$ cat src/rtl/fetch_sequencer.sv
// Fetch controller: sequences the external PC register through an imem request/ready
// handshake, issues captured instructions to decode and selects the next PC.
module fetch_sequencer #(
  parameter int unsigned MAX_WAIT   = 15,
  parameter bit          AUTO_START = 1'b0
) (
  input  logic        clk,
  input  logic        rst,
  input  logic        start,
  input  logic [31:0] pc,
  input  logic [31:0] pc_plus4,
  output logic        pc_en,
  output logic [31:0] pc_next,
  output logic        imem_req,
  output logic [31:0] imem_addr,
  input  logic        imem_ready,
  input  logic [31:0] imem_rdata,
  output logic        instr_valid,
  output logic [31:0] instr,
  output logic [31:0] instr_pc,
  input  logic        stall,
  input  logic        branch_taken,
  input  logic [31:0] branch_target,
  input  logic        jump,
  input  logic [31:0] jump_target,
  input  logic        halt,
  output logic        busy,
  output logic        halted,
  output logic        fault,
  output logic [1:0]  fault_cause,
  output logic [31:0] retired
);

  localparam int unsigned CW = $clog2(MAX_WAIT + 1);
  localparam logic [CW-1:0] MaxCnt = CW'(MAX_WAIT);

  typedef enum logic [2:0] {StIdle, StReq, StWait, StIssue, StHalted, StFault} state_e;

  state_e        state_q, state_d;
  logic [CW-1:0] wait_cnt_q, wait_cnt_d;
  logic [31:0]   instr_q, instr_d;
  logic [31:0]   instr_pc_q, instr_pc_d;
  logic [31:0]   retired_q, retired_d;
  logic [1:0]    cause_q, cause_d;
  logic [31:0]   target;

  always_ff @(posedge clk or posedge rst) begin
    if (rst) begin
      state_q    <= StIdle;
      wait_cnt_q <= '0;
      instr_q    <= '0;
      instr_pc_q <= '0;
      retired_q  <= '0;
      cause_q    <= 2'b00;
    end else begin
      state_q    <= state_d;
      wait_cnt_q <= wait_cnt_d;
      instr_q    <= instr_d;
      instr_pc_q <= instr_pc_d;
      retired_q  <= retired_d;
      cause_q    <= cause_d;
    end
  end

  // Redirect priority: jump over taken branch over sequential.
  always_comb begin
    if (jump) begin
      target = jump_target;
    end else if (branch_taken) begin
      target = branch_target;
    end else begin
      target = pc_plus4;
    end
  end

  always_comb begin
    state_d     = state_q;
    wait_cnt_d  = wait_cnt_q;
    instr_d     = instr_q;
    instr_pc_d  = instr_pc_q;
    retired_d   = retired_q;
    cause_d     = cause_q;
    pc_en       = 1'b0;
    pc_next     = pc_plus4;
    imem_req    = 1'b0;
    imem_addr   = '0;
    instr_valid = 1'b0;
    case (state_q)
      StIdle: begin
        if (start || AUTO_START) begin
          state_d = StReq;
        end
      end
      StReq, StWait: begin
        imem_req  = 1'b1;
        imem_addr = pc;
        // Ready wins over a timeout landing in the same cycle.
        if (imem_ready) begin
          instr_d    = imem_rdata;
          instr_pc_d = pc;
          state_d    = StIssue;
        end else if (state_q == StReq) begin
          wait_cnt_d = CW'(1);
          state_d    = StWait;
        end else if (wait_cnt_q == MaxCnt) begin
          cause_d = 2'b01;
          state_d = StFault;
        end else begin
          wait_cnt_d = wait_cnt_q + CW'(1);
        end
      end
      StIssue: begin
        instr_valid = 1'b1;
        if (!stall) begin
          pc_next = target;
          if (target[1:0] != 2'b00) begin
            cause_d = 2'b10;
            state_d = StFault;
          end else if (halt) begin
            // The halting instruction retires but the PC is left on it.
            retired_d = retired_q + 32'd1;
            state_d   = StHalted;
          end else begin
            pc_en     = 1'b1;
            retired_d = retired_q + 32'd1;
            state_d   = StReq;
          end
        end
      end
      default: begin
        state_d = state_q;
      end
    endcase
  end

  assign instr       = instr_q;
  assign instr_pc    = instr_pc_q;
  assign retired     = retired_q;
  assign fault_cause = cause_q;
  assign busy        = (state_q == StReq) || (state_q == StWait) || (state_q == StIssue);
  assign halted      = (state_q == StHalted);
  assign fault       = (state_q == StFault);

endmodule

$ cat config.mk
export PLATFORM = ihp-sg13g2
export DESIGN_NAME = fetch_sequencer
export DESIGN_NICKNAME = d
export VERILOG_FILES = /design/src/rtl/fetch_sequencer.sv
export SDC_FILE = /design/constraint.sdc
export NUM_CORES = 1
export LEC_CHECK = 0
export ABC_CLOCK_PERIOD_IN_PS = 2500
export BUFFER_PORTS_ARGS = -buffer_cell sg13g2_buf_2
export CELL_PAD_IN_SITES_DETAIL_PLACEMENT = 0
export CELL_PAD_IN_SITES_GLOBAL_PLACEMENT = 1
export CORE_ASPECT_RATIO = 0.9
export CORE_MARGIN = 20
export CORE_UTILIZATION = 35
export DETAILED_ROUTE_END_ITERATION = 10
export HOLD_SLACK_MARGIN = 0.06
export PLACE_DENSITY = 0.85
export SYNTH_ARGS = -nofsm -noshare
export SYNTH_HDL_FRONTEND = slang
export SYNTH_SLANG_ARGS = --single-unit
$ cat constraint.sdc
create_clock -name clk -period 2.5 [get_ports clk]
set_input_delay 0 -clock clk [delete_from_list [all_inputs] [get_ports clk]]
set_output_delay 0 -clock clk [all_outputs]
set_load 0.005 [all_outputs]
# Word level (Yosys, flattened, before mapping)
# Index checks and enable logic that the tools add are counted.
word_totals:
  register_bits: 105
  input_bits: 168
  output_inout_bits: 168
classes:
  n_addsub: 2
  eq_ne: 14
  n_mux: 27
  n_bitwise: 3
  n_reduce_logical: 12
op_table:
  columns: ["op", "count"]
  rows:
  - ["32-bit two-way mux", 5]
  - ["32-bit by 1-bit adder with 32-bit output, second input constant", 1]
  - ["3-bit two-way mux", 7]
  - ["2-bit != test, second input constant", 6]
  - ["2-bit two-way mux", 5]
  - ["3-bit one-hot mux with 3 select lines", 1]
  - ["4-bit two-way mux", 2]
  - ["3-bit by 2-bit == test with 1-bit output, second input constant", 2]
  - ["3-bit == test, second input constant", 2]
  - ["1-bit two-way mux", 6]
  - ["3-bit AND reduction", 2]
  - ["6-bit AND reduction", 1]
  - ["4-bit by 1-bit adder with 4-bit output, second input constant", 1]
  - ["4-bit == test, second input constant", 1]
  - ["4-bit != test, second input constant", 1]
  - ["2-bit one-hot mux with 2 select lines", 1]
  - ["4-bit AND reduction", 1]
  - ["2-bit nonzero test", 2]
  - ["3-bit by 1-bit == test with 1-bit output, second input constant", 1]
  - ["3-bit zero test", 1]
  - ["1-bit inverter", 3]
  - ["3-bit nonzero test", 1]
  - ["1-bit logical OR", 2]
  - ["2-bit by 1-bit != test with 1-bit output, second input constant", 1]
  - ["other kinds (2)", 2]

# Logic depth before layout (Yosys ltp)
# Gate-level depths: netlist (run 1).
depth:
  depth_word: 6
  ltp_mapped: 9
  ltp_nobuf: 5

# Least setup slack after synthesis (run 1)
# Ideal clock, no wire load.
synth_timing:
  path_kind: "reg2reg"
  from: "register state_q[2]"
  to: "register retired_q[26] (netlist: retired[26])"
  arrival_time_ns: 1.172
  setup_slack_ns: 1.204
  stages_incl_launch_ff: 9
  n_path_buf: 3
  period_less_slack_ns: 1.296
  cell_sequence: "dfrbpq_1 -> buf_8 -> nand3b_1 -> or2_1 -> buf_4 -> or4_1 -> buf_4 -> nor4_2 -> xor2_1"
synth_via:
  elab_chain_len: 2
synth_rtl:
  columns: ["item", "line", "source"]
  rows:
  - ["start, declared", "39", "state_e state_q, state_d;"]
  - ["start signal, assigned", "49", "state_q <= StIdle;"]
  - ["start signal, assigned", "56", "state_q <= state_d;"]
  - ["3-bit by 2-bit == test with 1-bit output", "88", "case (state_q)"]
  - ["3-bit AND reduction (no line)", null, null]
  - ["end signal, assigned", "60", "retired_q <= retired_d;"]
  - ["end, declared", "43", "logic [31:0] retired_q, retired_d;"]
# No other way between the ends.
# A chain may end at the register's enable or synchronous reset.

# Worst setup path after layout (run 1)
layout_timing:
  from: "register state_q[1]"
  to: "output port pc_next[24]"
layout_via:
  elab_chain_len: 2
layout_rtl:
  columns: ["item", "line", "source"]
  rows:
  - ["3-bit by 2-bit == test with 1-bit output", "88", null]
  - ["32-bit two-way mux", "88", null]
  - ["end, declared", "13", "output logic [31:0] pc_next,"]
# No other way between the ends.

==> results of run 1 <==
power groups by stage:
stage | combinational [mW] | sequential, mW | clock, mW
5_1_grt | 2.54 | 3.40 | 1.54
6_report | 2.35 | 3.35 | 1.45
3_3_place_gp | 2.24 | 3.34 | 0
2_1_floorplan | 1.18 | 3.34 | 0
3_5_place_dp | 2.24 | 3.36 | 0
4_1_cts | 2.33 | 3.34 | 1.48
worst max-delay path, cell delays in order, from the launching register on:
cell and delay, ns:
dfrbpq_1 0.24, nand3b_1 0.18, or2_1 0.15, buf_1 0.16
buf_1 0.15, buf_1 0.14, buf_1 0.15, buf_1 0.15
a22oi_1 0.11, o21ai_1 0.08, buf_2 0.10
routing by layer:
layer   up-vias  GRT usage, %  share of wire (%)
Metal1     2859             -                  -
Metal2     2803          23.8                 53
Metal3      126          14.5                 44
Metal4        0             0                2.6
Metal5        -             0                  0
registers in the layout, summed over array words and instances (netlist names):
name,cells
instr,32
instr_pc,32
retired,32
wait_cnt_q,4
state_q,3
fault_cause,2
cells by family after synthesis:
| family | share of synthesized area [%] |
|---|---|
| XOR/XNOR | 4.82 |
| multiplexers | 12.4 |
| flip-flops | 51.7 |
| AND/OR/NAND/NOR | 14.6 |
| buffers and inverters | 5.13 |
| AO/OA/AOI/OAI | 11.3 |
cell type report:
type                       instances  area, um2
inverter                          17       92.5
timing repair buffer             469       4650
fill                            1464      12500
multi-input combinational        366       4290
clock inverter                     7       38.1
clock buffer                      17        749
sequential                       105       5140
per-stage QoR:
stage / power, mW / std cells / area (um2) / util (%)
after detailed placement: 5.60 / 887 / 13000 / 47.5
after global placement: 5.58 / 887 / 13000 / 47.5
after CTS: 7.15 / 981 / 15000 / 54.5
after global routing: 7.48 / 981 / 15000 / 54.5
final: 7.15 / 981 / 15000 / 54.5
after floorplan: 4.52 / 534 / 9940 / -
repair_timing:
item                                    in CTS  in global routing
endpoints found under the setup margin       0                  0
hold buffers                                70                  0
hold endpoints to repair                    79                  0
how the worst max path moves through the flow:
stage	to	start
2_1_floorplan	fault_cause[0]	rst
3_3_place_gp	pc_next[26]	state_q[1]
3_5_place_dp	pc_next[27]	state_q[1]
4_1_cts	pc_next[27]	state_q[1]
5_1_grt	pc_next[26]	state_q[1]
6_report	pc_next[24]	state_q[1]
layout by cell type (no fill, tap or decap), drive strengths merged, types with 21 or more instances in the layout:
cell type / instances
a22oi: 66
o21ai: 39
inv: 24
and2: 68
dfrbpq: 105
dlygate4sd3: 70
mux2: 68
buf: 416
xnor2: 21
==> flow_metrics.env, run 1 <==
export IMPL_min_to="retired[1]"
export IMPL_worst_endpoint_required_ns=2.50
export IMPL_dp_final_hpwl_um=24200
export IMPL_vias_in_the_first_global_route=6017
export IMPL_grt_first_pass_wirelength_um=45600
export IMPL_port_buffers=335
export IMPL_slew_viol_final=0
export IMPL_dominantRegCellSynth="dfrbpq_1"
export IMPL_final_setup_viol_count=0
export IMPL_comb_power_share_pct=32.9
export IMPL_slew_headroom_pct=84.8
export IMPL_io_pin_count=336
export IMPL_cts_htree_levels=4
export IMPL_fp_dieW_um=218
export IMPL_p_leak_nw=911
export IMPL_design_die_area_um2=43500
export IMPL_arrival_ns=1.90
export IMPL_ws_path_type="flop to primary output"
export IMPL_drt_drc_violations_left=0
export IMPL_cts_resized=0
export IMPL_clk_latency_ns=0.30
export IMPL_detail_route_iter0_violations=234
export IMPL_wire_per_inst_um=31.9
export IMPL_drive_gt1_share_pct=36.3
export IMPL_finalWirelength_um=31300
export IMPL_drt_pass1_iterations=4
export IMPL_clock_sinks=105
export IMPL_holdPathStages=5
export IMPL_net_count_synth=702
export IMPL_crit_fanout=8
export IMPL_die_height_um=200
export IMPL_post_cts_setup_buffer_count=0
export IMPL_final_min_period_ns=1.90
export IMPL_violations="fanout limit"
export IMPL_synth_seq_area_share_pct=51.7
export IMPL_final_nets=1144
export IMPL_r2r_setup_slack_ns=0.90
export IMPL_power_per_cell_area_nw_per_um2=478
export IMPL_vias=5788
export IMPL_grt_antenna_before_repair=0
export IMPL_biggest_area_contributors_in_the_synthesized_netlist="dfrbpq_1 (52%), mux2_1 (12%), a22oi_1 (7.2%), and2_1 (6.2%), o21ai_1 (3.6%)"
export IMPL_grt_setup_unrepaired="no"
export IMPL_transition_time_of_the_tightest_slew_check_pin_ns=0.381
export IMPL_setup_tns_final_ns=0
export IMPL_antenna_cells_inserted=0
export IMPL_synth_commonest_cells="dfrbpq_1 (105), and2_1 (68), mux2_1 (68)"
export IMPL_synthDistinctLibCells=28
export IMPL_postRouteAntennaNets=0
export IMPL_clk_path_buf_depth=2
export IMPL_grt_overflow_total=0
export IMPL_r2r_start="state_q[1]"
export IMPL_syn_instance_count=534
export IMPL_outcome="finished with violations"
export IMPL_clock_tree_root_cell="buf_8"
export IMPL_ff2ff_path_depth=6
export IMPL_r2r_end="retired[0]"
export IMPL_maxClockFrequency_mhz=526
export IMPL_start_util_pct=36.2
export IMPL_vdd_ir_drop_worst_uv=5040
export IMPL_clock_input_transition_at_the_sequential_cells_of_the_worst_setup_and_hold_paths_ns=0.03
export IMPL_global_routing_usage_summed_across_all_routing_layers_pct=9.29
export IMPL_start_kind="flop"
export IMPL_synth_warnings=1
export IMPL_pre_cts_slack_ns=0.974
export IMPL_post_route_worst_setup_slack_ns=0.599
export IMPL_synth_seq_cells=105
export IMPL_final_hold_viol_count=0
export IMPL_final_replace_weighted_congestion=0.635
export IMPL_power_share_switching_pct=24.6
export IMPL_floorplan_tapcells=0
export IMPL_hold_slack_ns=0.106
export IMPL_worst_hold_startpoint="jump_target[0]"
export IMPL_timing_clock_skew_ns=0.0169
export IMPL_dr_wl_metal3_um=13900
export IMPL_core_area_um2=27500
export IMPL_syn2layout_area_growth_pct=50.5
export IMPL_cap_violations=0
export IMPL_synthesis_area_um2=9940
export IMPL_power_sequential_fraction_pct=46.9
export IMPL_drt_vias_per_instance=5.90
export IMPL_internal_power_mw=5.39
export IMPL_layout_worst_path_cycle_share_pct=76.0
export IMPL_fanout_violations=1
export IMPL_yosys_area_top_type="dfrbpq_1"
export IMPL_avgSynthCellArea_um2=18.6
export IMPL_clkPwrFrac_pct=20.2
export IMPL_route_metal4_wl_um=822
export IMPL_synthMostInstantiatedCell="dfrbpq_1"
export IMPL_synth_top_area_share_pct=51.7
export IMPL_largest_net_degree_at_the_start_of_global_routing=17
export IMPL_metal2_length_um=16600
export IMPL_num_rows=41
export IMPL_tritoncts_num_buffers=17
export IMPL_worst_setup_path_end_kind="primary output"
export IMPL_timing_hold_worst_class="input port to flop"
export IMPL_switching_power_mw=1.76
export IMPL_cts_tree="done"
Note: power is estimated with default switching activity, not from simulation.
==> run 2, diff against run 1 <==
--- a/config.mk
+++ b/config.mk
@@ -5,7 +5,7 @@
 export SDC_FILE = /design/constraint.sdc
 export NUM_CORES = 1
 export LEC_CHECK = 0
-export ABC_CLOCK_PERIOD_IN_PS = 2500
+export ABC_CLOCK_PERIOD_IN_PS = 1800
 export BUFFER_PORTS_ARGS = -buffer_cell sg13g2_buf_2
 export CELL_PAD_IN_SITES_DETAIL_PLACEMENT = 0
 export CELL_PAD_IN_SITES_GLOBAL_PLACEMENT = 1
==> constraint.sdc (replaced) <==
create_clock -name clk -period 1.8 [get_ports clk]
set_input_delay 0 -clock clk [delete_from_list [all_inputs] [get_ports clk]]
set_output_delay 0 -clock clk [all_outputs]
set_load 0.005 [all_outputs]
==> flow_metrics.env, run 2 (synthesis gave the netlist of run 1 again) <==
export IMPL_outcome="finished with violations"
export IMPL_violations="fanout limit"
export IMPL_place_area_um2=13100
export IMPL_final_min_period_ns=1.67
export IMPL_critPathMaxStageDelay_ns=0.24
export IMPL_grt_setup_unrepaired="no"
export IMPL_power_sequential_fraction_pct=46.7
export IMPL_postRouteAntennaNets=0
export IMPL_clk_path_buf_depth=2
export IMPL_holdPathStages=5
export IMPL_worst_hold_startpoint="jump_target[0]"
export IMPL_timing_hold_worst_class="input port to flop"
export IMPL_drive_gt1_share_pct=37.4
export IMPL_switching_power_mw=2.48
export IMPL_port_buffers=335
export IMPL_clock_input_transition_at_the_sequential_cells_of_the_worst_setup_and_hold_paths_ns=0.03
export IMPL_fanout_violations=1
export IMPL_arrival_ns=1.67
export IMPL_slew_viol_final=0
export IMPL_maxClockFrequency_mhz=599
export IMPL_core_area_um2=27500
export IMPL_clock_tree_root_cell="buf_8"
export IMPL_r2r_setup_slack_ns=0.27
export IMPL_power_share_switching_pct=24.8
export IMPL_crit_fanout=8
export IMPL_fp_dieW_um=218
export IMPL_comb_power_share_pct=33.1
export IMPL_start_kind="flop"
export IMPL_worst_endpoint_required_ns=1.80
export IMPL_placedCellCount=890
export IMPL_design_die_area_um2=43500
export IMPL_drt_vias_per_instance=5.81
export IMPL_p_leak_nw=913
export IMPL_io_pin_count=336
export IMPL_stdcell_area_um2=15000
export IMPL_layout_cells_most_common_list="buf_2 (345), dfrbpq_1 (105), dlygate4sd3_1 (69)"
export IMPL_dr_wl_metal3_um=14100
export IMPL_transition_time_of_the_tightest_slew_check_pin_ns=0.392
export IMPL_mostFrequentLayoutCell="buf_2"
export IMPL_final_hold_viol_count=0
export IMPL_worst_path_max_delay_cell="dfrbpq_1"
export IMPL_clkPwrFrac_pct=20.3
export IMPL_clk_latency_ns=0.31
export IMPL_finalWirelength_um=31600
export IMPL_dp_final_hpwl_um=24300
export IMPL_ws_path_type="flop to primary output"
export IMPL_instances_no_fill=983
export IMPL_global_routing_usage_summed_across_all_routing_layers_pct=9.52
export IMPL_layout_worst_path_cycle_share_pct=92.8
export IMPL_r2r_start="retired[0]"
export IMPL_crit_chain="nand3b_1 > or2_1 > buf_1 > buf_1 > buf_1 > a22oi_1 > o21ai_1 > buf_2"
export IMPL_worst_setup_path_end_kind="primary output"
export IMPL_slew_headroom_pct=84.4
export IMPL_metal2_length_um=16800
export IMPL_setup_tns_final_ns=0
export IMPL_timing_clock_skew_ns=0.0229
export IMPL_vdd_ir_drop_worst_uv=12900
export IMPL_drt_drc_violations_left=0
export IMPL_ff2ff_path_depth=5
export IMPL_internal_power_mw=7.52
export IMPL_tritoncts_num_buffers=17
export IMPL_num_rows=41
export IMPL_die_height_um=200
export IMPL_wire_per_inst_um=32.2
export IMPL_grt_antenna_before_repair=0
export IMPL_syn2layout_area_growth_pct=50.8
export IMPL_grt_first_pass_wirelength_um=46400
export IMPL_vias_in_the_first_global_route=6014
export IMPL_grt_overflow_total=0
export IMPL_final_core_util_pct=54.6
export IMPL_min_to="retired[12]"
export IMPL_final_setup_viol_count=0
export IMPL_start_util_pct=36.2
export IMPL_detail_route_iter0_violations=298
export IMPL_drt_pass1_iterations=5
export IMPL_final_replace_weighted_congestion=0.631
export IMPL_route_metal4_wl_um=795
export IMPL_cts_tree="done"
export IMPL_cap_violations=0
export IMPL_final_nets=1146
export IMPL_critPathMostFrequentCell="buf_1"
export IMPL_clock_sinks=105
export IMPL_cts_htree_levels=4
export IMPL_largest_net_degree_at_the_start_of_global_routing=17
export IMPL_power_per_cell_area_nw_per_um2=667
export IMPL_vias=5708
export IMPL_floorplan_tapcells=0
export IMPL_antenna_cells_inserted=0
export IMPL_r2r_end="retired[28]"
-- run 2: how the worst max path moves through the flow --
| stage | from | depth (start not counted) | to |
|---|---|---|---|
| 2_1_floorplan | state_q[2] | 8 | retired[26] |
| 3_3_place_gp | state_q[1] | 6 | retired[26] |
| 3_5_place_dp | state_q[1] | 6 | retired[26] |
| 4_1_cts | state_q[1] | 9 | pc_next[22] |
| 5_1_grt | state_q[1] | 8 | imem_addr[17] |
| 6_report | state_q[1] | 8 | pc_next[27] |
-- run 2: what timing repair did --
| item | 4_1_cts | 5_1_grt |
|---|---|---|
| hold endpoints to repair | 74 | 2 |
| setup endpoints to repair | 0 | 10 |
| hold buffers | 67 | 2 |
| gates resized for setup | 0 | 4 |
| setup buffers | 0 | 0 |
-- run 2: through the flow --
stage               hold WS [ns]  worst slack [ns]  total power [mW]
finish                     0.109             0.129              9.99
global route              0.0686            0.0175              10.5
CTS                       0.0876            0.0569              9.97
detailed placement         0.185             0.264              7.82
global placement           0.188             0.301              7.79
floorplan                 0.0250             0.504              6.27
-- run 2: layer usage --
layer	global-route usage [%]	part of all wire, %	vias to the layer above
Metal1	-	-	2868
Metal2	24.1	53	2703
Metal3	15.0	44	137
Metal4	0.113	2.5	0
Metal5	0	0	-
-- run 2: area by class of cell --
type	instances	area (um2)
clock inverters	7	38.1
fillers	1451	12500
repair buffers	471	4680
inverters	17	94.3
multi-input cells	366	4290
clock buffers	17	749
flip-flops and latches	105	5140
-- run 2: power by group through the flow --
stage                     logic, mW  clock network [mW]  registers (mW)
after floorplan                1.64                   0            4.63
after global placement         3.15                   0            4.64
after detailed placement       3.15                   0            4.66
after CTS                      3.27                2.06            4.65
after global routing           3.59                2.16            4.73
final                          3.30                2.03            4.67
-- run 2: critical path: cells and delay by family (launching register included) --
family                 cells  cell delay [ns]
AO/OA/AOI/OAI              2             0.18
buffers and inverters      4             0.56
flip-flops                 1             0.24
AND/OR/NAND/NOR            2             0.40
==> run 3, diff against run 2 <==
--- a/config.mk
+++ b/config.mk
@@ -15,6 +15,7 @@
 export DETAILED_ROUTE_END_ITERATION = 10
 export HOLD_SLACK_MARGIN = 0.06
 export PLACE_DENSITY = 0.85
+export REMOVE_ABC_BUFFERS = 1
 export SYNTH_ARGS = -nofsm -noshare
 export SYNTH_HDL_FRONTEND = slang
 export SYNTH_SLANG_ARGS = --single-unit
==> constraint.sdc (replaced) <==
create_clock -name clk -period 1.8 [get_ports clk]
set_input_delay 0 -clock clk [delete_from_list [all_inputs] [get_ports clk]]
set_output_delay 0 -clock clk [all_outputs]
set_load 0.01 [all_outputs]
==> flow_metrics.env, run 3 (synthesis gave the netlist of run 1 again) <==
export IMPL_outcome="finished with violations"
export IMPL_violations="fanout limit"
export IMPL_mostFrequentLayoutCell="buf_2"
export IMPL_slew_viol_final=0
export IMPL_clock_sinks=105
export IMPL_final_core_util_pct=54.6
export IMPL_vias=5720
export IMPL_layout_cells_most_common_list="buf_2 (336), dfrbpq_1 (105)"
export IMPL_dp_final_hpwl_um=25500
export IMPL_global_routing_usage_summed_across_all_routing_layers_pct=9.46
export IMPL_grt_setup_unrepaired="no"
export IMPL_maxClockFrequency_mhz=600
export IMPL_worst_setup_path_end_kind="primary output"
export IMPL_slew_headroom_pct=85.7
export IMPL_cts_htree_levels=4
export IMPL_timing_clock_skew_ns=0.0104
export IMPL_filler_cell_count=1485
export IMPL_final_hold_viol_count=0
export IMPL_stdcell_area_um2=15000
export IMPL_syn2layout_area_growth_pct=50.7
export IMPL_start_util_pct=36.2
export IMPL_die_height_um=200
export IMPL_worst_endpoint_required_ns=1.80
export IMPL_design_die_area_um2=43500
export IMPL_fanout_violations=1
export IMPL_p_leak_nw=909
export IMPL_num_rows=41
export IMPL_setup_tns_final_ns=0
export IMPL_detail_route_iter0_violations=327
export IMPL_final_replace_weighted_congestion=0.660
export IMPL_power_per_cell_area_nw_per_um2=680
export IMPL_final_min_period_ns=1.67
export IMPL_core_area_um2=27500
export IMPL_cap_violations=0
export IMPL_start_kind="flop"
export IMPL_port_buffers=335
export IMPL_io_pin_count=336
export IMPL_drt_pass1_iterations=4
export IMPL_layout_worst_path_cycle_share_pct=92.7
export IMPL_drive_gt1_share_pct=36.3
export IMPL_arrival_ns=1.67
export IMPL_placedCellCount=892
export IMPL_largest_net_degree_at_the_start_of_global_routing=17
export IMPL_timing_hold_worst_class="input port to flop"
export IMPL_clock_input_transition_at_the_sequential_cells_of_the_worst_setup_and_hold_paths_ns=0.03
export IMPL_grt_overflow_total=0
export IMPL_clock_tree_root_cell="buf_8"
export IMPL_final_setup_viol_count=0
export IMPL_fp_dieW_um=218
export IMPL_grt_antenna_before_repair=0
export IMPL_floorplan_tapcells=0
export IMPL_antenna_cells_inserted=0
export IMPL_clk_path_buf_depth=2
export IMPL_drt_vias_per_instance=5.81
export IMPL_tritoncts_num_buffers=17
export IMPL_cts_tree="done"
export IMPL_grt_first_pass_wirelength_um=45900
export IMPL_instances_no_fill=985
export IMPL_ws_path_type="flop to primary output"
export IMPL_clk_latency_ns=0.30
export IMPL_crit_fanout=8
export IMPL_postRouteAntennaNets=0
export IMPL_wire_per_inst_um=32.5
export IMPL_vias_in_the_first_global_route=5898
export IMPL_drt_drc_violations_left=0
export IMPL_finalWirelength_um=32000
export IMPL_final_nets=1148
export IMPL_place_area_um2=13100
export IMPL_vdd_ir_drop_worst_uv=8570
export IMPL_transition_time_of_the_tightest_slew_check_pin_ns=0.359
[run 3: worst paths after layout]
path	from	endpoint	slack (ns)	depth (start not counted)
hold / removal	stall	retired[14]	0.08	4
hold reg to reg	retired[31]	retired[31]	0.27	1
max in group asynchronous	rst	retired[29]	0.83	6
setup / recovery	state_q[1]	pc_next[20]	0.13	8
setup reg to reg	retired[0]	retired[28]	0.26	5
min in group asynchronous	rst	instr[23]	0.38	3
[run 3: critical path, cell delays in order (launching register included)]
cell,delay (ns)
dfrbpq_1,0.25
nand3b_1,0.17
or2_1,0.17
buf_1,0.16
buf_1,0.15
buf_1,0.16
a22oi_1,0.12
o21ai_1,0.09
buf_2,0.11
[run 3: area by class of cell]
| cell class | instances | area, um2 | share of cell area [%] |
|---|---|---|---|
| Multi-Input combinational cell | 366 | 4290 | 28.6 |
| Sequential cell | 105 | 5140 | 34.3 |
| Clock inverter | 7 | 38.1 | 0.254 |
| Inverter | 17 | 92.5 | 0.618 |
| Timing Repair Buffer | 473 | 4670 | 31.2 |
| Clock buffer | 17 | 749 | 5.00 |
[run 3: per-layer routing]
layer,up-vias,GRT usage [%],routed length [um]
Metal4,0,0,759
Metal5,-,0,0
Metal1,2869,-,-
Metal3,122,14.4,13600
Metal2,2729,24.8,17700
[run 3: where the power goes]
group	switching (mW)	internal, mW
combinational	1.68	1.85
sequential	0.313	4.34
clock	0.669	1.34
total	2.66	7.52
[run 3: repair_timing]
action | in CTS | in global routing
setup endpoints to repair | 0 | 1
hold endpoints to repair | 71 | 0
setup buffers | 0 | 1
resized for setup | 0 | 0
hold buffers | 68 | 0
[run 3: per-stage QoR]
stage                     setup WS [ns]  total power, mW  hold WS (ns)
after floorplan                   -1.32             6.55        0.0353
after global placement            0.321             8.03         0.192
after detailed placement          0.267             8.07         0.194
after CTS                        0.0984             10.2        0.0647
after global routing             0.0200             10.7        0.0751
final                             0.132             10.2        0.0780
